[src/rtl/fft_tw_pkg.sv]
// Shared types and elaboration-time helpers for the FFT twiddle generator.
// The quarter-wave table is computed here so the ROM needs no init file.
package fft_tw_pkg;

  typedef enum logic {
    IDLE,
    RUN
  } state_t;

  localparam real PI = 3.14159265358979323846;

  function automatic int lg2(input int n);
    return $clog2(n);
  endfunction

  function automatic int amp(input int w);
    return (1 << (w - 1)) - 1;
  endfunction

  // round(A*cos(2*pi*m/n)); m <= n/4 keeps the value non-negative
  function automatic logic [31:0] qw(
    input int m,
    input int n,
    input int w
  );
    real v;
    v = real'(amp(w)) * $cos(2.0 * PI * real'(m) / real'(n));
    return 32'($rtoi(v + 0.5));
  endfunction

endpackage

[src/rtl/twiddle_gen_if.sv]
// Twiddle output stream: valid/ready handshake plus signed re/im.
// The generator drives the master side, the consumer the slave side.
interface twiddle_gen_if #(
  parameter int TW_W = 12
);
  logic                   tw_valid;
  logic                   tw_ready;
  logic signed [TW_W-1:0] twiddle_re;
  logic signed [TW_W-1:0] twiddle_im;

  modport master (
    output tw_valid,
    output twiddle_re,
    output twiddle_im,
    input  tw_ready
  );

  modport slave (
    input  tw_valid,
    input  twiddle_re,
    input  twiddle_im,
    output tw_ready
  );
endinterface

[src/rtl/tw_qrom.sv]
// Quarter-wave cosine ROM, two synchronous read ports.
// Contents are constants; only the read registers are clocked.
module tw_qrom
  import fft_tw_pkg::*;
#(
  parameter int N_FFT = 8,
  parameter int TW_W  = 12
) (
  input  logic                     clk,
  input  logic                     en,
  input  logic [$clog2(N_FFT)-2:0] addr_a,
  input  logic [$clog2(N_FFT)-2:0] addr_b,
  output logic [TW_W-2:0]          q_a,
  output logic [TW_W-2:0]          q_b
);
  localparam int DEPTH = N_FFT / 4 + 1;

  logic [TW_W-2:0] rom [DEPTH];

  for (genvar m = 0; m < DEPTH; m++) begin : g_rom
    localparam logic [31:0] V = qw(m, N_FFT, TW_W);
    assign rom[m] = V[TW_W-2:0];
  end

  always_ff @(posedge clk) begin
    if (en) begin
      q_a <= rom[addr_a];
      q_b <= rom[addr_b];
    end
  end
endmodule

[src/rtl/twiddle_gen.sv]
// Radix-2 DIF twiddle sequencer: N_FFT/2 twiddles per stage request,
// built from a quarter-wave ROM with a 2-deep stallable pipeline.
module twiddle_gen
  import fft_tw_pkg::*;
#(
  parameter int N_FFT = 8,
  parameter int TW_W  = 12
) (
  input  logic                           clk,
  input  logic                           rst,
  input  logic                           start,
  input  logic [$clog2($clog2(N_FFT)):0] stage,
  output logic                           busy,
  output logic                           done,
  output logic                           err,
  twiddle_gen_if.master                  tw
);
  localparam int LG = lg2(N_FFT);
  localparam int AW = LG - 1;
  localparam int SW = $clog2(LG) + 1;
  localparam logic [SW-1:0] STG_LIM = SW'(LG);
  localparam logic [AW-1:0] ONES = '1;
  localparam logic [AW-1:0] QTR = AW'(N_FFT / 4);
  localparam logic [LG-1:0] LAST = LG'(N_FFT / 2 - 1);

  state_t state_q, state_d;

  logic [LG-1:0] n_q;
  logic [SW-1:0] stg_q;
  logic          v1_q, l1_q, neg_q, l2_q;
  logic [TW_W-2:0] qa, qb;
  logic [AW-1:0] k, addr_a, addr_b;
  logic          adv, fire, issue, take, bad, hi;
  logic signed [TW_W-1:0] ra, rb;

  assign busy  = (state_q == RUN);
  assign adv   = !tw.tw_valid || tw.tw_ready;
  assign fire  = tw.tw_valid && tw.tw_ready;
  assign done  = fire && l2_q;
  // a new request may land on the same edge the last twiddle leaves
  assign take  = start && (!busy || done);
  assign bad   = (stage >= STG_LIM);
  assign issue = busy && adv && !n_q[LG-1];

  assign k      = (n_q[AW-1:0] & (ONES >> stg_q)) << stg_q;
  assign hi     = (k > QTR);
  assign addr_a = hi ? (~k + 1'b1) : k;
  assign addr_b = hi ? (k - QTR) : (QTR - k);

  assign ra = signed'({1'b0, qa});
  assign rb = signed'({1'b0, qb});

  tw_qrom #(
    .N_FFT(N_FFT),
    .TW_W (TW_W)
  ) u_qrom (
    .clk   (clk),
    .en    (adv),
    .addr_a(addr_a),
    .addr_b(addr_b),
    .q_a   (qa),
    .q_b   (qb)
  );

  always_ff @(posedge clk) begin
    if (rst) state_q <= IDLE;
    else     state_q <= state_d;
  end

  always_comb begin
    state_d = state_q;
    unique case (state_q)
      IDLE: if (take && !bad) state_d = RUN;
      RUN:  if (done) state_d = (take && !bad) ? RUN : IDLE;
    endcase
  end

  always_ff @(posedge clk) begin
    if (rst) begin
      n_q           <= '0;
      stg_q         <= '0;
      v1_q          <= 1'b0;
      l1_q          <= 1'b0;
      neg_q         <= 1'b0;
      l2_q          <= 1'b0;
      err           <= 1'b0;
      tw.tw_valid   <= 1'b0;
      tw.twiddle_re <= '0;
      tw.twiddle_im <= '0;
    end else begin
      err <= take && bad;
      if (take && !bad) begin
        n_q   <= '0;
        stg_q <= stage;
      end else if (issue) begin
        n_q <= n_q + 1'b1;
      end
      if (adv) begin
        v1_q        <= issue;
        l1_q        <= (n_q == LAST);
        neg_q       <= hi;
        tw.tw_valid <= v1_q;
        l2_q        <= l1_q;
        if (v1_q) begin
          tw.twiddle_re <= neg_q ? -ra : ra;
          tw.twiddle_im <= -rb;
        end
      end
    end
  end
endmodule
[src/flat_wrapper.sv]
// flat-port wrapper written by rule: the top's interface ports become plain ports
module twiddle_gen_flat import fft_tw_pkg::*;
#(
  parameter int N_FFT = 8,
  parameter int TW_W  = 12
)
  (clk, rst, start, stage, busy, done, err, tw_tw_valid, tw_twiddle_re, tw_twiddle_im, tw_tw_ready);
  twiddle_gen_if #(.TW_W(TW_W)) tw_i ();
  input  logic clk;
  input  logic rst;
  input  logic start;
  input  logic [$clog2($clog2(N_FFT)):0] stage;
  output logic busy;
  output logic done;
  output logic err;
  output wire logic [$bits(tw_i.tw_valid)-1:0] tw_tw_valid;
  output wire logic [$bits(tw_i.twiddle_re)-1:0] tw_twiddle_re;
  output wire logic [$bits(tw_i.twiddle_im)-1:0] tw_twiddle_im;
  input wire logic [$bits(tw_i.tw_ready)-1:0] tw_tw_ready;
  assign tw_tw_valid = tw_i.tw_valid;
  assign tw_twiddle_re = tw_i.twiddle_re;
  assign tw_twiddle_im = tw_i.twiddle_im;
  assign tw_i.tw_ready = tw_tw_ready;
  twiddle_gen #(.N_FFT(N_FFT), .TW_W(TW_W)) u_core (.clk(clk), .rst(rst), .start(start), .stage(stage), .busy(busy), .done(done), .err(err), .tw(tw_i));
endmodule
[config.mk]
export PLATFORM = asap7
export DESIGN_NAME = twiddle_gen_flat
export DESIGN_NICKNAME = d
export VERILOG_FILES = /design/src/rtl/fft_tw_pkg.sv /design/src/rtl/twiddle_gen_if.sv /design/src/rtl/tw_qrom.sv /design/src/rtl/twiddle_gen.sv /design/src/flat_wrapper.sv
export SDC_FILE = /design/constraint.sdc
export NUM_CORES = 1
export LEC_CHECK = 0
export BUFFER_PORTS_ARGS = -buffer_cell BUFx2_ASAP7_75t_R
export CORE_UTILIZATION = 58
export CORNER = TC
export DETAILED_ROUTE_END_ITERATION = 6
export GPL_TIMING_DRIVEN = 1
export PLACE_DENSITY = 0.89
export REMOVE_ABC_BUFFERS = 1
export SLEW_MARGIN = 20
export SYNTH_ARGS = -nofsm -noshare
export SYNTH_HDL_FRONTEND = slang
export SYNTH_SLANG_ARGS = --single-unit
[constraint.sdc]
# times in ps, capacitances in fF
create_clock -name clk -period 339 [get_ports clk]
set_input_delay 16.95 -clock clk [delete_from_list [all_inputs] [get_ports clk]]
set_output_delay 16.95 -clock clk [all_outputs]
set_load 1 [all_outputs]
==> summary.txt, run 1 <==
Status
  • Status: finished, final reports clean

STA
  • Slew Limit Fails: 0
  • Unrepaired setup endpoints after global routing: no
  • Max Freq: 3960 MHz
  • Final Critical Period: around 250 ps
  • Final Hold Fails: 0
  • Final setup violating endpoints: 0
  • Slew @ Worst Pin: 83.1 ps
  • Fin Clk Skew: 5.10 ps
  • Final setup TNS: 0 ps
  • Slew HR: around three quarters
  • Tcrit/Tclk final: about three quarters

Power
  • Comb power frac: roughly 15%
  • Clock Power Share: roughly 23%
  • Leakage: ~20 nW
  • Internal: about 0.13 mW
  • NetSw: roughly 0.046 mW
  • Sw frac: about a quarter
  • Seq pwr share: just over 60%
  • Total power divided by cell area: 7990 nW/um^2
  • Maximum vdd drop: about 5.8 mV

Yosys
  • Post-synthesis sequential area ratio: between 40 and 50%
  • Mapped cell area: between 15 and 20 um^2
  • Yosys cell types: 26
  • Syn Area/Cell: about 0.13 um^2
  • Synth Warn #: 1
  • Area leader, netlist: DFFHQNx1
  • Ranking of synthesized cells by area: DFFHQNx1 (43%), OA211x2 (7.4%), BUFx2 (6.9%)
  • Cell with the most instances after synthesis: DFFHQNx1
  • Top-area cell type share of the netlist area: 42.9%
  • #FFs+latches synth: 28
  • Async S/R FF share, synth: 0%
  • Commonest cells in the netlist: DFFHQNx1 (28), INVx1 (26), BUFx2 (18)
  • Post-Syn Instances: 151
  • Most used flip-flop cell after synthesis: DFFHQNx1

CTS
  • Root Driver: BUFx2
  • H-tree level count: 1
  • Clock sink total: 28
  • Post-CTS sizing: 0
  • Worst-skew pair later-pin latency: 52 ps
  • Clock-pin slew on the worst setup and hold paths: 47 ps
  • Cts bufs inserted: 3
  • # Post-CTS Setup Buffers: 0
  • Maximum buffer depth of the clock tree: 2
  • TritonCTS clock tree: done
  • Hold_buf cts: 6

Floorplanning
  • Die area: 59.7 um^2
  • I/O pin count: 35
  • Die span in y: around 7.7 um
  • DIE WIDTH: around 7.7 um
  • Row count: 20
  • Starting Density: 62.1%
  • Core area: slightly above 30 um^2

Place
  • Placement Cell Area: roughly 21 um^2
  • Routability cong.: 0.486
  • Detailed Place HPWL: about 240 um
  • Port-buffer cells: 32

Min path
  • Min-delay worst type: in -> reg

Critical path
  • R2R Setup Slk: a little under 90 ps
  • CP max stage delay: 77 ps
  • CP Max Fanout: 14
  • CP Class: reg -> reg
  • Required time of the critical path: about 380 ps
  • CP Capture Type: flip-flop
  • Crit-path cells: NOR2x2 > NOR2x1 > OA211x2 > AOI211x1
  • Critical Path Source Type: flip-flop
  • Slowest-stage cell, CP: DFFHQNx1
  • Arrival @ worst endpoint: 293 ps

GRT
  • Tot GR Track Use: around 6.5%
  • Pin count of the biggest net entering global routing: 17
  • Overflow after GRT: 0
  • First-pass GRT wire length: roughly 500 um
  • Vias in the first global route: about 1200

Run
  • Maxcap violations: 0

Detailed routing
  • Routed vias: 1256
  • WL final: slightly above 300 um
  • DR vias/cell: slightly below 6
  • Number of remaining DRC errors: 0
  • Iter 0 DRT Violations: 15
  • Average wire per standard cell: between 1 and 1.5 um
  • First drt pass iteration count: 2
  • Antenna Violating Nets Remaining: 0

Final layout
  • Layout Nets: ~180
  • Share of layout cells above drive strength 1: approximately two fifths
  • ANT cells: 0
  • Final instance area: ~22 um^2
  • Fillers: around 160
  • Area grow syn2layout: 13.9%
## power by group through the flow
| stage | clock network [mW] | logic [mW] | registers (mW) |
|---|---|---|---|
| after floorplan | 0 | 0.0161 | 0.111 |
| after global placement | 0 | 0.0245 | 0.112 |
| after detailed placement | 0 | 0.0249 | 0.112 |
| after CTS | 0.0401 | 0.0262 | 0.107 |
| after global routing | 0.0428 | 0.0275 | 0.108 |
| final | 0.0397 | 0.0260 | 0.107 |
## sequential cells by signal (all words and copies together) (netlist names), 2 cells and up
signal,cells
u_core.n_q,3
u_core.stg_q,3
u_core.tw.twiddle_im,5
u_core.tw.twiddle_re,6
u_core.u_qrom.q_a,2
u_core.u_qrom.q_b,2
## layer usage
| metal | wire length [um] | GRT usage, % | vias to the layer above | part of all wire [%] |
|---|---|---|---|---|
| M7 | 0 | 0 | - | 0 |
| M6 | 0 | 0 | 0 | 0 |
| M5 | 18 | 3.29 | 0 | 5.8 |
| M4 | 25 | 2.31 | 22 | 8.1 |
| M3 | 156 | 14.1 | 62 | 51 |
| M2 | 107 | 12.2 | 650 | 35 |
| M1 | - | - | 522 | - |
## worst paths after layout
kind | from | cells past startpoint | to
worst min register to register | u_core.n_q[2] | 1 | u_core.n_q[2]
worst max register to register | u_core.tw.tw_valid | 4 | u_core.tw.twiddle_re[9]
worst max-delay path | u_core.tw.tw_valid | 4 | u_core.tw.twiddle_re[9]
worst min-delay path | tw_tw_ready | 3 | u_core.u_qrom.q_a[8]
## metrics by stage
step                worst slack (ps)  total power, mW  std cells  utilization [%]  hold slack, ps
global placement                 100            0.136        203             68.3            38.1
CTS                             86.2            0.174        213             70.7          0.0959
finish                          86.6            0.173        213             70.7            1.02
global route                    75.3            0.178        213             70.7           0.500
floorplan                        110            0.127        131                -            11.7
detailed placement              92.8            0.137        203             68.3            39.6
## layout make-up
class / count / area (um^2) / share of cell area (%)
repair buffers: 38 / 2.77 / 12.8
flip-flops and latches: 28 / 8.16 / 37.7
clock inverters: 1 / 0.0729 / 0.337
tie cells: 2 / 0.0875 / 0.404
multi-input cells: 75 / 8.03 / 37.1
well taps: 40 / 1.17 / 5.39
inverters: 26 / 1.14 / 5.25
clock buffers: 3 / 0.219 / 1.01
## critical path, delay by kind of cell, from the launching register on
kind,cells,cell delay [ps]
AOI/OAI and AO/OA,2,75
DFF,1,77
and+or+nand+nor,2,86
## placed cells by master (no fill, tap or decap)
master / instances
NAND2x1: 7
OAI21x1: 1
OA211x2: 12
INVx1: 26
TIELOx1: 2
OR4x1: 1
AND4x2: 1
AO21x1: 9
XNOR2x2: 2
OR4x2: 2
OR2x2: 2
AOI21x1: 4
NOR2x2: 1
AOI211x1: 5
XOR2x2: 1
NOR2x1: 9
OA21x2: 6
DFFHQNx1: 28
OR5x1: 1
INVx3: 1
BUFx2: 41
OR2x4: 1
OR3x1: 7
AND3x1: 2
AND4x1: 1
## cells by family (layout without fill, tap and decap cells)
group                     count (synthesis)  in the layout  share of synthesized area, %
AOI/OAI and AO/OA                        37             37                          22.4
xor gates and xnor gates                  3              3                          2.53
buffers and inverters                    47             68                          14.6
DFF                                      28             28                          42.9
other                                     1              2                         0.230
and+or+nand+nor                          35             35                          17.3
Note: power is estimated with default switching activity, not from simulation.
==> inputs of run 2 (changes only) <==
Settings changed: ABC_AREA from default to 1, CORE_UTILIZATION 58 to 49, PLACE_DENSITY 0.89 to 0.8.
Clock period 339 ps to 210 ps, I/O delays scaled along.
==> run 2 against run 1 <==
  * Combinational power grew 99%
  * Die area grew 20%
  * Non-clock buffer count grew 9
  * Critical path depth grew 2
  * Clock-buffer cell count grew 1
  * Maximum frequency grew 24%
  * Critical endpoint is now u_core.n_q[2]
==> summary.txt, run 2 <==
Floorplanning
  • Die area: 71.9 um^2 (+20%)
  • Core area: 39.9 um^2 (+30%)
  • Starting Density: 51.6% (-11 points)
  • Row count: 23 (+15%)
  • DIE WIDTH: 8.48 um (+9.8%)
  • I/O pin count: 35 (unchanged)
  • Die span in y: 8.48 um (+9.8%)

CTS
  • H-tree level count: 1 (unchanged)
  • Cts bufs inserted: 3 (unchanged)
  • Maximum buffer depth of the clock tree: 2 (unchanged)
  • Clock sink total: 28 (unchanged)
  • Worst-skew pair later-pin latency: 52 ps (about the same)
  • Root Driver: BUFx2
  • Clock-pin slew on the worst setup and hold paths: 45 ps (-2 ps)
  • TritonCTS clock tree: done

Final layout
  • Most frequent cells in the layout: BUFx2 (40), INVx1 (29), DFFHQNx1 (28)
  • Fillers: 234 (+44%)
  • Final instance area: 24.5 um^2 (+13%)
  • Most common cell after layout, fill and taps aside: BUFx2
  • Largest regs: u_core.tw.twiddle_re x6, u_core.tw.twiddle_im x5
  • Finished Layout Cells: 252 (+18%)
  • ANT cells: 0 (unchanged)
  • Largest register by flop count: u_core.tw.twiddle_re
  • Layout Nets: 214 (+18%)
  • Max reg flops: 6 (unchanged)
  • Area grow syn2layout: 18.9%
  • Share of layout cells above drive strength 1: 37.9% (-2.6 points)
  • Multi-input combinational cell area: 9.55 um^2 (+19%)
  • Sequential cell area: 8.16 um^2 (unchanged)

Power
  • Sw frac: 26.7% (+0.17 points)
  • NetSw: 0.0787 mW (+71%)
  • Leakage: 22.9 nW (+17%)
  • Internal: 0.216 mW (+70%)
  • Clock Power Share: 23.4% (+0.4 points)
  • Seq pwr share: 59.0% (-3.0 points)
  • Maximum vdd drop: 4.95 mV (-15%)
  • Total power divided by cell area: 12000 nW/um^2 (+51%)
  • Pwr Total: 0.294 mW (+70%)
  • Comb power frac: 17.6% (+2.6 points)

STA
  • Max Freq: 4900 MHz (+24%)
  • Slew @ Worst Pin: 96.2 ps (+13.1 ps)
  • Unrepaired setup endpoints after global routing: yes
  • Tcrit/Tclk final: 97.1% (+23 points)
  • Slew HR: 69.9% (-4.1 points)
  • Final setup margin: 6.01 ps (-80.6 ps)
  • Final Hold Fails: 0 (unchanged)
  • Final setup violating endpoints: 0 (unchanged)
  • Final Critical Period: 204 ps (-48.4 ps)
  • Fin Clk Skew: 5.03 ps (-0.0749 ps)
  • Hold WS: 1.92 ps (+0.901 ps)
  • Slew Limit Fails: 0 (unchanged)

Yosys
  • Async S/R FF share, synth: 0% (unchanged)
  • #FFs+latches synth: 28 (unchanged)
  • Most used flip-flop cell after synthesis: DFFHQNx1
  • Post-synthesis sequential area ratio: 39.7% (-3.3 points)
  • Commonest cells in the netlist: INVx1 (29), DFFHQNx1 (28), NOR2x1 (24)
  • Mapped cell area: 20.6 um^2 (+8.2%)
  • Top-area cell type share of the netlist area: 39.7% (-3.3 points)
  • Syn Area/Cell: 0.119 um^2 (-5.6%)
  • Cell with the most instances after synthesis: INVx1
  • Ranking of synthesized cells by area: DFFHQNx1 (40%), NOR2x1 (10%), NAND2x1 (6.4%)
  • Post-Syn Instances: 173 (+15%)
  • Yosys cell types: 23 (-12%)
  • Synth Warn #: 1 (unchanged)
  • Area leader, netlist: DFFHQNx1

GRT
  • Overflow after GRT: 0 (unchanged)
  • Tot GR Track Use: 5.90% (-0.64 points)
  • First-pass GRT wire length: 542 um (+8.4%)
  • Vias in the first global route: 1346 (+14%)
  • Pin count of the biggest net entering global routing: 16 (-1)

Detailed routing
  • Antenna Violating Nets Remaining: 0 (unchanged)
  • Number of remaining DRC errors: 0 (unchanged)
  • First drt pass iteration count: 2 (unchanged)
  • Average wire per standard cell: 1.22 um (-16%)
  • WL final: 307 um (-0.32%)
  • Routed vias: 1320 (+5.1%)
  • Iter 0 DRT Violations: 23 (+8)
  • DR vias/cell: 5.24 (-11%)

Critical path
  • RR Startpoint: u_core.tw.tw_valid
  • Arrival @ worst endpoint: 243 ps (-49 ps)
  • Slowest-stage cell, CP: DFFHQNx1
  • Required time of the critical path: 249 ps (-130 ps)
  • R2R Setup Slk: 6 ps (-81 ps)
  • Most used cell, CP: NOR2x1
  • Worst Setup EP: u_core.n_q[2]
  • CP Capture Type: flip-flop
  • Worst reg2reg path depth: 6 (+2)
  • Reg2reg end: u_core.n_q[2]
  • CP max stage delay: 72 ps (-5 ps)
  • Crit-path cells: BUFx3 > NOR2x1 > NAND2x1 > AOI21x1 > AO21x2 > NOR2x1
  • Critical Path Source Type: flip-flop
  • CP Launch Point: u_core.tw.tw_valid
  • CP Max Fanout: 4 (-10)
  • CP Class: reg -> reg

Place
  • Routability cong.: 0.470 (-3.4%)
  • Dpl ws: 3.09 ps (-89.7 ps)
  • Placement Cell Area: 23.5 um^2 (+13%)
  • Placed cells: 241 (+19%)
  • Detailed Place HPWL: 250 um (+2.3%)
  • Port-buffer cells: 32 (unchanged)

Min path
  • Min-delay worst type: in -> reg
  • Hold Crit Depth: 4 (+1)

Status
  • Status: finished, final reports clean

Run
  • Maxcap violations: 0 (unchanged)
run 2: kinds of logic after synthesis:
group | synth area share, %
other cells | 0.213
flops | 39.7
simple gates | 26.2
compound gates | 18.6
xor+xnor | 1.56
buf+inv | 13.7
run 2: repair_timing:
action | CTS | global route
endpoints found under the setup margin | 2 | 4
pin swaps | 1 | 2
cloned | 0 | 0
hold endpoints to repair | 6 | 0
hold buffers | 6 | 0
setup buffers | 1 | 0
gates resized for setup | 1 | 2
run 2: how the worst min path moves through the flow:
stage / slack [ps] / endpoint / start
2_1_floorplan: 5 / u_core.neg_q / rst
3_3_place_gp: 43 / u_core.stg_q[1] / stage[1]
3_5_place_dp: 43 / u_core.stg_q[0] / stage[0]
4_1_cts: 2 / u_core.stg_q[1] / rst
5_1_grt: 2 / u_core.stg_q[0] / rst
6_report: 2 / u_core.stg_q[0] / rst
run 2: stage by stage:
step	util, %	TNS [ps]
floorplan	-	-330
global placement	59.0	0
detailed placement	59.0	0
CTS	61.2	0
global route	61.3	-1.75
finish	61.3	0
run 2: final cells by class:
cell class	instances	share of cell area, %
well taps	46	5.48
clock buffers	4	1.37
flip-flops and latches	28	33.4
tie cells	2	0.358
repair buffers	47	15.0
multi-input cells	95	39.0
inverters	30	5.42
run 2: power groups by stage:
stage | logic [mW] | clock network (mW) | registers [mW]
2_1_floorplan | 0.0338 | 0 | 0.181
3_3_place_gp | 0.0494 | 0 | 0.181
3_5_place_dp | 0.0501 | 0 | 0.181
4_1_cts | 0.0523 | 0.0702 | 0.174
5_1_grt | 0.0548 | 0.0740 | 0.174
6_report | 0.0517 | 0.0689 | 0.174
run 2: metal layers:
metal  wire length [um]  track usage [%]
M5                   10             1.94
M4                   32             2.74
M6                    0                0
M2                  111             11.1
M3                  153             12.8
M7                    0                0
run 2: critical path: cells and delay by family (launching register included):
| family | cells | cell delay (ps) |
|---|---|---|
| flip-flops | 1 | 72 |
| AO/OA/AOI/OAI | 2 | 49 |
| AND/OR/NAND/NOR | 3 | 42 |
| buffers and inverters | 1 | 28 |
